===== config.mk =====
export PLATFORM = asap7
export DESIGN_NAME = sap_ctrl_seq
export DESIGN_NICKNAME = d
export VERILOG_FILES = /design/src/rtl/sap_ctrl_seq.sv
export SDC_FILE = /design/constraint.sdc
export NUM_CORES = 1
export LEC_CHECK = 0
export BUFFER_PORTS_ARGS = -buffer_cell BUFx4_ASAP7_75t_R
export CAP_MARGIN = 15
export CELL_PAD_IN_SITES_DETAIL_PLACEMENT = 0
export CELL_PAD_IN_SITES_GLOBAL_PLACEMENT = 1
export CORE_UTILIZATION = 39
export CORNER = BC
export CTS_CLUSTER_DIAMETER = 25
export DETAILED_ROUTE_END_ITERATION = 12
export PLACE_DENSITY = 0.89
export SLEW_MARGIN = 40
export SYNTH_ARGS = -nofsm -noshare
export SYNTH_HDL_FRONTEND = slang
export SYNTH_SLANG_ARGS = --single-unit

===== constraint.sdc =====
# times in ps, capacitances in fF
create_clock -name clk -period 280 [get_ports clk]
set_clock_uncertainty 5 [all_clocks]
set_input_delay 42 -clock clk [delete_from_list [all_inputs] [get_ports clk]]
set_output_delay 42 -clock clk [all_outputs]
set_load 3 [all_outputs]

===== src/rtl/sap_ctrl_seq.sv =====
// Control sequencer for the SAP datapath: one-hot T1..T6 ring with opcode-decoded execute phase.
// Optional variable-length instructions under SAP_CTRL_SKIP_NOP_EN.
module sap_ctrl_seq (
  input  logic       clk,
  input  logic       rst_n,
  input  logic       run_i,
  input  logic [3:0] opcode_i,
  output logic [5:0] t_state_o,
  output logic       cp_o,
  output logic       ep_o,
  output logic       lm_n_o,
  output logic       ce_n_o,
  output logic       li_n_o,
  output logic       ei_n_o,
  output logic       la_n_o,
  output logic       ea_o,
  output logic       su_o,
  output logic       eu_o,
  output logic       lb_n_o,
  output logic       lo_n_o,
  output logic       hlt_o
);

  localparam logic [3:0] OpLda = 4'h0;
  localparam logic [3:0] OpAdd = 4'h1;
  localparam logic [3:0] OpSub = 4'h2;
  localparam logic [3:0] OpOut = 4'hE;
  localparam logic [3:0] OpHlt = 4'hF;

  typedef enum logic [1:0] {StIdle, StRing, StHalt} state_e;

  state_e     state_q, state_d;
  logic [5:0] t_q, t_d;
  logic       last_step;

  always_ff @(posedge clk or negedge rst_n) begin
    if (!rst_n) begin
      state_q <= StIdle;
      t_q     <= 6'b0;
    end else begin
      state_q <= state_d;
      t_q     <= t_d;
    end
  end

`ifdef SAP_CTRL_SKIP_NOP_EN
  always_comb begin
    last_step = 1'b0;
    unique case (opcode_i)
      OpLda:        last_step = t_q[4];
      OpAdd, OpSub: last_step = t_q[5];
      default:      last_step = t_q[3];
    endcase
  end
`else
  always_comb begin
    last_step = t_q[5];
  end
`endif

  always_comb begin
    state_d = state_q;
    t_d     = t_q;
    unique case (state_q)
      StIdle: begin
        if (run_i) begin
          state_d = StRing;
          t_d     = 6'b000001;
        end
      end
      StRing: begin
        // HLT is checked before the end-of-instruction test so it wins at T4.
        if (t_q[3] && (opcode_i == OpHlt)) begin
          state_d = StHalt;
          t_d     = 6'b0;
        end else if (last_step) begin
          if (run_i) begin
            t_d = 6'b000001;
          end else begin
            state_d = StIdle;
            t_d     = 6'b0;
          end
        end else begin
          t_d = {t_q[4:0], 1'b0};
        end
      end
      StHalt: begin
        t_d = 6'b0;
      end
      default: begin
        state_d = StIdle;
        t_d     = 6'b0;
      end
    endcase
  end

  always_comb begin
    cp_o   = 1'b0;
    ep_o   = 1'b0;
    lm_n_o = 1'b1;
    ce_n_o = 1'b1;
    li_n_o = 1'b1;
    ei_n_o = 1'b1;
    la_n_o = 1'b1;
    ea_o   = 1'b0;
    su_o   = 1'b0;
    eu_o   = 1'b0;
    lb_n_o = 1'b1;
    lo_n_o = 1'b1;
    hlt_o  = (state_q == StHalt);
    if (state_q == StRing) begin
      unique case (1'b1)
        t_q[0]: begin
          ep_o   = 1'b1;
          lm_n_o = 1'b0;
        end
        t_q[1]: cp_o = 1'b1;
        t_q[2]: begin
          ce_n_o = 1'b0;
          li_n_o = 1'b0;
        end
        t_q[3]: begin
          unique case (opcode_i)
            OpLda, OpAdd, OpSub: begin
              ei_n_o = 1'b0;
              lm_n_o = 1'b0;
            end
            OpOut: begin
              ea_o   = 1'b1;
              lo_n_o = 1'b0;
            end
            OpHlt:   hlt_o = 1'b1;
            default: ;
          endcase
        end
        t_q[4]: begin
          unique case (opcode_i)
            OpLda: begin
              ce_n_o = 1'b0;
              la_n_o = 1'b0;
            end
            OpAdd, OpSub: begin
              ce_n_o = 1'b0;
              lb_n_o = 1'b0;
              su_o   = (opcode_i == OpSub);
            end
            default: ;
          endcase
        end
        t_q[5]: begin
          if ((opcode_i == OpAdd) || (opcode_i == OpSub)) begin
            eu_o   = 1'b1;
            la_n_o = 1'b0;
            su_o   = (opcode_i == OpSub);
          end
        end
        default: ;
      endcase
    end
  end

  assign t_state_o = t_q;

endmodule

Yosys cells after proc, flatten, opt, wreduce, memory -nomap -nowiden
Cells that the tools add are included.
{ "word_totals": {"inputBits": 7, "out_inout_bits": 19, "reg_bits": 8, "wordCells": 65} }
{ "op_classes": {"muxes": 46, "n_bitwise": 1, "eq_ne": 9, "reduce_logical": 7} }
{ "ops": {"columns": ["operator", "n"], "rows": [
  ["$mux 1", 33],
  ["$mux 6", 3],
  ["$pmux 6 s2", 1],
  ["$eq 4x4->1 const B", 2],
  ["$mux 2", 4],
  ["$pmux 1 s2", 4],
  ["$ne 3x3->1 const B", 2],
  ["$pmux 2 s3", 1],
  ["$eq 4x1->1 const B", 1],
  ["$eq 4x2->1 const B", 1],
  ["$logic_not 4->1", 1],
  ["$reduce_and 4->1", 1],
  ["$reduce_or 3->1", 1],
  ["$eq 2x1->1 const B", 1],
  ["$eq 2x2->1 const B", 1],
  ["$logic_not 2->1", 1],
  ["$ne 2x2->1 const B", 1],
  ["$reduce_or 2->1", 1],
  ["$logic_and 1x1->1", 1],
  ["$logic_or 1x1->1", 1],
  ["$not 1->1", 1]
]} }

Depth between registers and ports, before layout
Gate-level depths: netlist (run 1).
{ "logic_depth": {"depth_word": 5, "ltp_mapped": 4, "ltp_nobuf": 3} }

Worst setup path before layout (run 1)
No wires, ideal clock.
{ "synth_timing": {"path_kind": "reg-to-output", "start": "reg state_q[0]", "end": "out hlt_o", "arrival_time_ps": 132.2, "n_path_buf": 0, "path_stages_with_launch": 4, "t_required_ps": 233.0, "slack_ps": 100.8, "cell_sequence": "DFFASRHQNx1 INVx1 AND5x1 AO32x1"} }
{ "synth_via": {"elab_chain_cells": 4, "elab_cells_between_ends": 5, "cone_classes": "2 x eq/ne; 3 x mux"} }
{ "synth_lines": {"columns": ["element", "line_no", "text"], "rows": [
  ["start, declared", "32", "state_e state_q, state_d;"],
  ["start signal, assigned", "38", "state_q <= StIdle;"],
  ["start signal, assigned", "41", "state_q <= state_d;"],
  ["$eq 2x2->1", "110", "hlt_o = (state_q == StHalt);"],
  ["$mux 1", "123", "unique case (opcode_i)"],
  ["$mux 1", "112", "unique case (1'b1)"],
  ["$mux 1 *", "111", "if (state_q == StRing) begin"],
  ["end, declared", "21", "output logic hlt_o"]
]} }
Every way passes the cells marked *; elsewhere a longest branch is shown, timed or not.

Worst setup path after layout (run 1)
{ "layout_timing": {"start": "reg state_q[1]", "end": "out lb_n_o"} }
{ "layout_via": {"elab_chain_cells": 2} }
{ "layout_lines": {"columns": ["element", "line_no", "text"], "rows": [
  ["$eq 2x1->1", "111", null],
  ["$mux 1", "111", null],
  ["end, declared", "19", "output logic lb_n_o,"]
]} }
Every way passes these cells.

==> flow_metrics.env, run 1 <==
export IMPL_status="finished clean"
export IMPL_fmax_mhz=4236
export IMPL_cts_hold_fix_buffers=0
export IMPL_hp_class="input port to async pin"
export IMPL_synth_cells=62
export IMPL_gp_congestion=0.5055
export IMPL_synth_top_area_share_pct=35.62
export IMPL_sequentialPowerShare_pct=29.2
export IMPL_clock_sinks=8
export IMPL_synth_avg_cell_area_um2=0.1373
export IMPL_path_clk_slew_ps=12
export IMPL_cts_setup_buffers=0
export IMPL_cts_tree="done"
export IMPL_setup_tns_ps=0
export IMPL_wl_m3_um=98
export IMPL_p_clk_share_pct=10.5
export IMPL_drive_gt1_share_pct=41.49
export IMPL_drt_initial_drc_count=21
export IMPL_initial_core_util_pct=39.95
export IMPL_powerDensity_nw_per_um2=22580
export IMPL_die_h_um=6.672
export IMPL_worstPathRequired_ps=233
export IMPL_grt_total_usage_pct=5.998
export IMPL_vdd_ir_drop_worst_v=0.006095
export IMPL_drtAntennaViolNets=0
export IMPL_cap_violations=0
export IMPL_path_max_fanout=9
export IMPL_std_cell_rows=17
export IMPL_cts_root_buf="BUFx2"
export IMPL_routed_wl_m4_um=22
export IMPL_p_switching_mw=0.1173
export IMPL_grt_overflow=0
export IMPL_drt_wl_total_um=204
export IMPL_cp_end_kind="output pin"
export IMPL_fin_crit_sh_pct=84.32
export IMPL_die_area_um2=44.52
export IMPL_vias=801
export IMPL_syn2layout_area_growth_pct=42.97
export IMPL_hold_ws_ps=6.914
export IMPL_final_common_cell="BUFx4"
export IMPL_final_hold_viol_count=0
export IMPL_avgViaCountPerCell=6.258
export IMPL_grt_max_degree=10
export IMPL_post_cts_resize_count=0
export IMPL_first_pass_iters=2
export IMPL_fin_nets=103
export IMPL_critical_path_class="register to output pin"
export IMPL_p_leak_nw=7.585
export IMPL_synth_cell_types=24
export IMPL_synth_top_area_cell="DFFASRHQNx1"
export IMPL_ios=26
export IMPL_post_route_min_period_ps=236.1
export IMPL_internal_power_mw=0.1575
export IMPL_wire_per_inst_um=1.594
export IMPL_io_buffers=25
export IMPL_htreeDepth=1
export IMPL_slew_violations=0
export IMPL_worstSetupStartpointType="register"
export IMPL_dpl_hpwl_um=162.7
export IMPL_cts_buffers=3
export IMPL_fillers=148
export IMPL_insertion_delay_ps=28
export IMPL_yosysSeqAreaShare_pct=35.62
export IMPL_pwr_share_comb_pct=60.4
export IMPL_worstPathArrival_ps=189
export IMPL_grt_pass1_vias=779
export IMPL_setup_violations_final=0
export IMPL_coreArea_um2=21.32
export IMPL_grt_pass1_wl_um=336
export IMPL_synth_area_top_cells="DFFASRHQNx1 36%, AO32x1 9.6%, OR4x1 6.0%"
export IMPL_drc=0
export IMPL_n_antenna_cell=0
export IMPL_cts_buffer_depth=2
export IMPL_layout_common_cells="25 x BUFx4, 8 x INVx1, 8 x DFFASRHQNx1, 8 x TIEHIx1, 7 x AO32x1"
export IMPL_relSlewSlack_pct=80.47
export IMPL_wirelength_m2_um=69
export IMPL_synth_seq_cells=8
export IMPL_yosysWarnings=1
export IMPL_worstMarginPinSlew_ps=62.48
export IMPL_p_sw_share_pct=42.69
export IMPL_ff2ff_path_depth=3
export IMPL_synth_area_um2=8.515
export IMPL_die_w_um=6.672
export IMPL_rsz0062_at_grt="no"
path summary, 6_finish.rpt:
check	start	to	slack (ps)
min in group clk	run_i	state_q[0]	36
hold / removal	rst_n	t_state_o[0]	7
setup reg to reg	state_q[0]	state_q[1]	124
max in group asynchronous	rst_n	t_state_o[2]	251
setup / recovery	state_q[1]	lb_n_o	44
hold reg to reg	t_state_o[1]	t_state_o[1]	48
kinds of logic after synthesis:
family          Yosys count  synth area share (%)
buf+inv                  13                 10.79
other cells               1                0.5137
xor+xnor                  1                 2.055
flops                     8                 35.62
simple gates             24                 29.97
compound gates           15                 21.06
synthesized netlist by cell type:
library cell,count
BUFx4f,1
OR5x1,1
INVx1,8
NOR3x1,1
OA211x2,2
AO21x1,4
BUFx6f,2
AOI211x1,1
INVx4,1
OR4x2,1
AND2x2,3
INVx3,1
OR3x2,1
AND3x1,4
NAND3x2,1
TIEHIx1,1
AO32x1,7
XNOR2x1,1
NAND2x1,4
OR4x1,5
DFFASRHQNx1,8
AND5x1,1
OA31x2,1
OR3x1,2
area by class of cell:
| cell class | instances | area [um2] | share of cell area (%) |
|---|---|---|---|
| Clock buffer | 3 | 0.2187 | 1.796 |
| Inverter | 10 | 0.5103 | 4.192 |
| Multi-Input combinational cell | 40 | 4.520 | 37.13 |
| Sequential cell | 8 | 3.033 | 24.91 |
| Tap cell | 34 | 0.9914 | 8.144 |
| Tie cell | 8 | 0.3499 | 2.874 |
| Timing Repair Buffer | 25 | 2.552 | 20.96 |
power by group through the flow:
| stage | sequential (mW) | clock (mW) | combinational [mW] |
|---|---|---|---|
| after global routing | 0.0817 | 0.0303 | 0.172 |
| after global placement | 0.0805 | 0 | 0.167 |
| after detailed placement | 0.0809 | 0 | 0.167 |
| after CTS | 0.0802 | 0.0287 | 0.167 |
| final | 0.0802 | 0.0287 | 0.166 |
| after floorplan | 0.0723 | 0 | 0.110 |
worst max-delay path, cell delays in order (launching register included):
cell and delay, ps:
DFFASRHQNx1 66, INVx4 10, OR4x2 37, OR3x2 26
BUFx4 20
metal layers:
metal	up-vias	part of all wire [%]	GRT usage [%]
M4	17	11	2.915
M2	438	34	12.35
M6	0	0	0
M5	0	6.4	2.687
M1	285	-	-
M7	-	0	0
M3	61	48	11.60
stage by stage:
| step | instances | power, mW | setup WS (ps) | cell area, um2 | util [%] |
|---|---|---|---|---|---|
| finish | 128 | 0.2748 | 43.91 | 12.17 | 57.11 |
| global route | 128 | 0.2841 | 40.11 | 12.17 | 57.11 |
| CTS | 128 | 0.2762 | 45.77 | 12.17 | 57.11 |
| detailed placement | 125 | 0.2479 | 76.52 | 11.96 | 56.09 |
| global placement | 125 | 0.2476 | 78.03 | 11.96 | 56.09 |
| floorplan | 69 | 0.1825 | 100.8 | 8.821 | - |
flip-flops by register name, summed over array words and instances (netlist names):
signal and cells:
state_q 2, t_state_o 6
No activity file was read; power rests on OpenSTA's default activity.
==> inputs of run 2 (changes only) <==
--- a/config.mk
+++ b/config.mk
@@ -9,11 +9,11 @@
 export CAP_MARGIN = 15
 export CELL_PAD_IN_SITES_DETAIL_PLACEMENT = 0
 export CELL_PAD_IN_SITES_GLOBAL_PLACEMENT = 1
-export CORE_UTILIZATION = 39
+export CORE_UTILIZATION = 33
 export CORNER = BC
 export CTS_CLUSTER_DIAMETER = 25
 export DETAILED_ROUTE_END_ITERATION = 12
-export PLACE_DENSITY = 0.89
+export PLACE_DENSITY = 0.81
 export SLEW_MARGIN = 40
 export SYNTH_ARGS = -nofsm -noshare
 export SYNTH_HDL_FRONTEND = slang
==> constraint.sdc (replaced) <==
# times in ps, capacitances in fF
create_clock -name clk -period 200 [get_ports clk]
set_clock_uncertainty 5 [all_clocks]
set_input_delay 30 -clock clk [delete_from_list [all_inputs] [get_ports clk]]
set_output_delay 30 -clock clk [all_outputs]
set_load 3 [all_outputs]
==> run 2 against run 1 <==
Highest routed layer unchanged; first-iteration DRC count down 4.8%; largest power group unchanged; routed wire length increased by 3.4%; the run now ends with setup timing unresolved; sequential cell count did not move.
==> flow_metrics.env, run 2 (synthesized netlist as in run 1, its figures left out) <==
export IMPL_status="complete, but fails checks"
export IMPL_violations="setup timing"
export IMPL_grt_pass1_vias=743
export IMPL_vdd_ir_drop_worst_v=0.01040
export IMPL_grt_total_usage_pct=5.257
export IMPL_final_common_cell="BUFx4"
export IMPL_std_cell_rows=18
export IMPL_worstMarginPinSlew_ps=43.78
export IMPL_rr_endpoint="t_state_o[4]"
export IMPL_wire_per_inst_um=1.496
export IMPL_slowest_delay_ps=54
export IMPL_n_antenna_cell=0
export IMPL_drtAntennaViolNets=0
export IMPL_cap_violations=0
export IMPL_initial_core_util_pct=34.89
export IMPL_slew_violations=0
export IMPL_post_route_min_period_ps=200.7
export IMPL_drive_gt1_share_pct=50.48
export IMPL_vias=773
export IMPL_clock_sinks=8
export IMPL_largest_reg_flops=6
export IMPL_drt_initial_drc_count=20
export IMPL_gp_congestion=0.4824
export IMPL_hp_class="input port to async pin"
export IMPL_placed_cells=130
export IMPL_worstPathArrival_ps=166
export IMPL_dpl_hpwl_um=171
export IMPL_stdcell_count=141
export IMPL_final_hold_viol_count=0
export IMPL_worst_slack_ps=-0.7086
export IMPL_fin_nets=114
export IMPL_die_area_um2=50.11
export IMPL_rsz0062_at_grt="yes"
export IMPL_cpMaxStageDelayCell="DFFASRHQNx1"
export IMPL_fmax_mhz=4982
export IMPL_p_leak_nw=9.318
export IMPL_cts_tree="done"
export IMPL_htreeDepth=1
export IMPL_drc=0
export IMPL_insertion_delay_ps=27
export IMPL_ios=26
export IMPL_grt_overflow=0
export IMPL_fillers=153
export IMPL_die_h_um=7.079
export IMPL_critical_path_class="register to output pin"
export IMPL_relSlewSlack_pct=86.32
export IMPL_worstSetupStartpointType="register"
export IMPL_cp_end_kind="output pin"
export IMPL_cts_buffers=3
export IMPL_powerDensity_nw_per_um2=30030
export IMPL_path_max_fanout=4
export IMPL_drt_wl_total_um=211
export IMPL_die_w_um=7.079
export IMPL_p_total_mw=0.4068
export IMPL_grt_pass1_wl_um=336
export IMPL_grt_max_degree=9
export IMPL_coreArea_um2=24.41
export IMPL_avgViaCountPerCell=5.482
export IMPL_syn2layout_area_growth_pct=59.07
export IMPL_path_clk_slew_ps=11
export IMPL_ff2ff_path_depth=4
export IMPL_cts_root_buf="BUFx2"
export IMPL_first_pass_iters=4
export IMPL_reg2reg_from="state_q[1]"
export IMPL_io_buffers=25
export IMPL_cts_buffer_depth=2
export IMPL_setup_violations_final=2
export IMPL_worstPathRequired_ps=165
export IMPL_hold_ws_ps=7.074
export IMPL_layout_common_cells="19 x BUFx4, 10 x BUFx3, 8 x DFFASRHQNx1, 8 x TIEHIx1"
export IMPL_crit_path_cell_trace="INVx4, OR4x2, OR3x2, BUFx6f"
export IMPL_reg2reg_slack_ps=40
export IMPL_fin_crit_sh_pct=100.4
-- run 2: cell types whose count changed in the layout (fill, tap and decap cells not counted), sizes merged --
cell / change
BUF: +11
-- run 2: critical path: cells and delay by family, from the launching register on --
kind / cells / cell delay [ps]
AND/OR/NAND/NOR: 2 / 62
flip-flops: 1 / 54
buffers and inverters: 2 / 21
-- run 2: where the power goes --
part	switching [mW]	internal, mW
Sequential	0.0184	0.0816
Clock	0.0194	0.0201
Combinational	0.131	0.136
-- run 2: worst max-delay path by stage --
stage	endpoint	from	cells after the start	slack (ps)
final	lb_n_o	state_q[1]	4	-0.7
after global routing	lb_n_o	state_q[1]	4	-5
after CTS	lb_n_o	state_q[1]	4	-0.2
after detailed placement	hlt_o	state_q[0]	4	14
after global placement	hlt_o	state_q[0]	4	15
after floorplan	hlt_o	state_q[0]	3	33
-- run 2: what timing repair did --
item                       CTS  global route
hold buffers                 1             0
gates resized for setup      4             6
setup buffers                5             2
gates cloned                 0             0
pin swaps                    2             3
hold endpoints to repair     8             0
setup endpoints to repair    6             6
-- run 2: per-layer routing --
layer | track usage (%) | share of wire (%) | vias up | wire length (um)
M7 | 0 | 0 | - | 0
M6 | 0 | 0 | 0 | 0
M5 | 2.218 | 4.7 | 0 | 10
M4 | 2.922 | 9.0 | 17 | 19
M3 | 9.816 | 50 | 42 | 106
M2 | 10.97 | 36 | 406 | 75
M1 | - | - | 308 | -
-- run 2: final cells by class --
cell class | instances | area, um2 | area share [%]
multi-input combinational | 40 | 4.753 | 35.09
timing repair buffer | 36 | 3.616 | 26.70
sequential | 8 | 3.033 | 22.39
tap | 36 | 1.050 | 7.750
inverter | 10 | 0.5249 | 3.875
tie | 8 | 0.3499 | 2.583
clock buffer | 3 | 0.2187 | 1.615
-- run 2: per-stage QoR --
step                      setup slack (ps)  area (um2)  TNS [ps]  util [%]
after floorplan                      32.83       8.821         0         -
after global placement               15.26       12.28         0     50.30
after detailed placement             13.55       12.28         0     50.30
after CTS                          -0.1886       13.08   -0.1886     53.58
after global routing                -4.635       13.54    -9.020     55.50
final                              -0.7086       13.54   -0.8938     55.50
==> inputs of run 3 (changes only) <==
--- a/config.mk
+++ b/config.mk
@@ -7,13 +7,11 @@
 export LEC_CHECK = 0
 export BUFFER_PORTS_ARGS = -buffer_cell BUFx4_ASAP7_75t_R
 export CAP_MARGIN = 15
-export CELL_PAD_IN_SITES_DETAIL_PLACEMENT = 0
-export CELL_PAD_IN_SITES_GLOBAL_PLACEMENT = 1
-export CORE_UTILIZATION = 33
+export CORE_UTILIZATION = 48
 export CORNER = BC
 export CTS_CLUSTER_DIAMETER = 25
 export DETAILED_ROUTE_END_ITERATION = 12
-export PLACE_DENSITY = 0.81
+export PLACE_DENSITY = 0.85
 export SLEW_MARGIN = 40
 export SYNTH_ARGS = -nofsm -noshare
 export SYNTH_HDL_FRONTEND = slang
==> constraint.sdc (replaced) <==
# times in ps, capacitances in fF
create_clock -name clk -period 210 [get_ports clk]
set_clock_uncertainty 5 [all_clocks]
set_input_delay 31.5 -clock clk [delete_from_list [all_inputs] [get_ports clk]]
set_output_delay 31.5 -clock clk [all_outputs]
set_load 3 [all_outputs]
==> run 3 against run 2 <==
The flow now finishes without violations; worst setup slack better by 5.1 ps; design area is 7.7% lower; sequential cell count stayed put; clock power is 4% lower; routed wire length is 11% lower; register-to-register slack better by 29 ps; first-iteration DRC count is 130% higher; sequential power hardly changed; final cell count is 8.5% lower; critical path depth stayed put; critical endpoint unchanged.
==> flow_metrics.env, run 3 (synthesized netlist as in run 1, its figures left out) <==
export IMPL_status="finished clean"
export IMPL_p_total_mw=0.3727
export IMPL_grt_max_degree=9
export IMPL_setup_violations_final=0
export IMPL_rsz0062_at_grt="no"
export IMPL_grt_overflow=0
export IMPL_critical_path_class="register to output pin"
export IMPL_die_w_um=6.211
export IMPL_slowest_delay_ps=52
export IMPL_drtAntennaViolNets=0
export IMPL_largest_reg_flops=6
export IMPL_cap_violations=0
export IMPL_cts_buffer_depth=2
export IMPL_fin_util_pct=74.20
export IMPL_rr_endpoint="t_state_o[1]"
export IMPL_fin_nets=108
export IMPL_ios=26
export IMPL_initial_core_util_pct=50.56
export IMPL_wire_per_inst_um=1.450
export IMPL_gp_congestion=0.5007
export IMPL_grt_pass1_wl_um=299
export IMPL_die_area_um2=38.58
export IMPL_path_clk_slew_ps=12
export IMPL_clock_sinks=8
export IMPL_worstSetupStartpointType="register"
export IMPL_wirelength_m2_um=61
export IMPL_powerDensity_nw_per_um2=29830
export IMPL_final_common_cell="BUFx4"
export IMPL_drt_initial_drc_count=46
export IMPL_p_leak_nw=8.174
export IMPL_io_buffers=25
export IMPL_worstMarginPinSlew_ps=44.26
export IMPL_layout_common_cells="25 x BUFx4, 8 x DFFASRHQNx1, 8 x TIEHIx1"
export IMPL_slew_violations=0
export IMPL_reg2reg_from="state_q[1]"
export IMPL_hp_class="input port to async pin"
export IMPL_dpl_hpwl_um=154.3
export IMPL_reg2reg_slack_ps=70
export IMPL_first_pass_iters=2
export IMPL_fmax_mhz=4864
export IMPL_fin_area_um2=12.50
export IMPL_grt_pass1_vias=714
export IMPL_vdd_ir_drop_worst_v=0.01083
export IMPL_routed_wl_m4_um=21
export IMPL_n_antenna_cell=0
export IMPL_vias=773
export IMPL_die_h_um=6.211
export IMPL_htreeDepth=1
export IMPL_wl_m3_um=90
export IMPL_post_route_min_period_ps=205.6
export IMPL_drt_wl_total_um=187
export IMPL_grt_total_usage_pct=6.532
export IMPL_cts_tree="done"
export IMPL_syn2layout_area_growth_pct=46.74
export IMPL_worstPathArrival_ps=169
export IMPL_cpMaxStageDelayCell="DFFASRHQNx1"
export IMPL_drc=0
export IMPL_crit_path_cell_trace="INVx4, OR4x2, OR3x2, BUFx4"
export IMPL_cts_root_buf="BUFx2"
export IMPL_fin_crit_sh_pct=97.89
export IMPL_final_hold_viol_count=0
export IMPL_path_max_fanout=4
export IMPL_std_cell_rows=15
export IMPL_insertion_delay_ps=27
export IMPL_coreArea_um2=16.84
export IMPL_avgViaCountPerCell=5.992
export IMPL_drive_gt1_share_pct=45.45
export IMPL_cp_end_kind="output pin"
export IMPL_cts_buffers=3
export IMPL_setup_tns_ps=0
export IMPL_ff2ff_path_depth=3
export IMPL_relSlewSlack_pct=86.17
export IMPL_postPlaceCellArea_um2=12.01
export IMPL_worstPathRequired_ps=174
[run 3: cell count changes in the layout (fill, tap and decap cells not counted), sizes merged]
cell,previous run,this run
BUF,39,33
[run 3: cell type report]
type | count | area (um2)
inverter | 10 | 0.5249
multi-input combinational | 40 | 4.520
sequential | 8 | 3.033
tap | 30 | 0.8748
timing repair buffer | 30 | 2.974
tie | 8 | 0.3499
fill | 86 | 4.345
clock buffer | 3 | 0.2187
[run 3: worst max-delay path: cells and delay by family (launching register included)]
| family | cells | cell delay, ps |
|---|---|---|
| simple gates | 2 | 62 |
| flops | 1 | 52 |
| buf+inv | 2 | 28 |
[run 3: routing by layer]
| metal | GRT usage (%) | part of all wire, % |
|---|---|---|
| M7 | 0 | 0 |
| M6 | 0 | 0 |
| M5 | 3.241 | 7.5 |
| M4 | 2.927 | 11 |
| M3 | 12.12 | 48 |
| M2 | 13.91 | 33 |
[run 3: how the worst max path moves through the flow]
| stage | slack, ps | startpoint | end | cells past startpoint |
|---|---|---|---|---|
| floorplan | 41 | state_q[0] | hlt_o | 3 |
| global placement | 25 | state_q[0] | hlt_o | 4 |
| detailed placement | 23 | state_q[0] | hlt_o | 4 |
| CTS | 3 | state_q[0] | hlt_o | 4 |
| global route | 0.2 | state_q[1] | lb_n_o | 4 |
| finish | 4 | state_q[1] | lb_n_o | 4 |
[run 3: per-stage QoR]
step | hold slack (ps) | worst slack, ps | std cells
after CTS | 8.105 | 3.446 | 129
after detailed placement | 31.26 | 22.65 | 123
after global placement | 31.10 | 24.59 | 123
final | 7.955 | 4.423 | 129
after global routing | 8.153 | 0.2462 | 129
after floorplan | 9.597 | 41.33 | 69
[run 3: where the power goes]
group          total [mW]  switching [mW]  internal [mW]
Sequential         0.0999          0.0221         0.0777
Clock              0.0379          0.0188         0.0191
Combinational       0.235           0.116          0.119
[run 3: repair_timing]
| item | 4_1_cts | 5_1_grt |
|---|---|---|
| setup buffers | 2 | 0 |
| hold buffers | 1 | 0 |
| setup endpoints to repair | 3 | 2 |
| cloned | 0 | 0 |
| gates resized for setup | 0 | 1 |
| hold endpoints to repair | 8 | 0 |
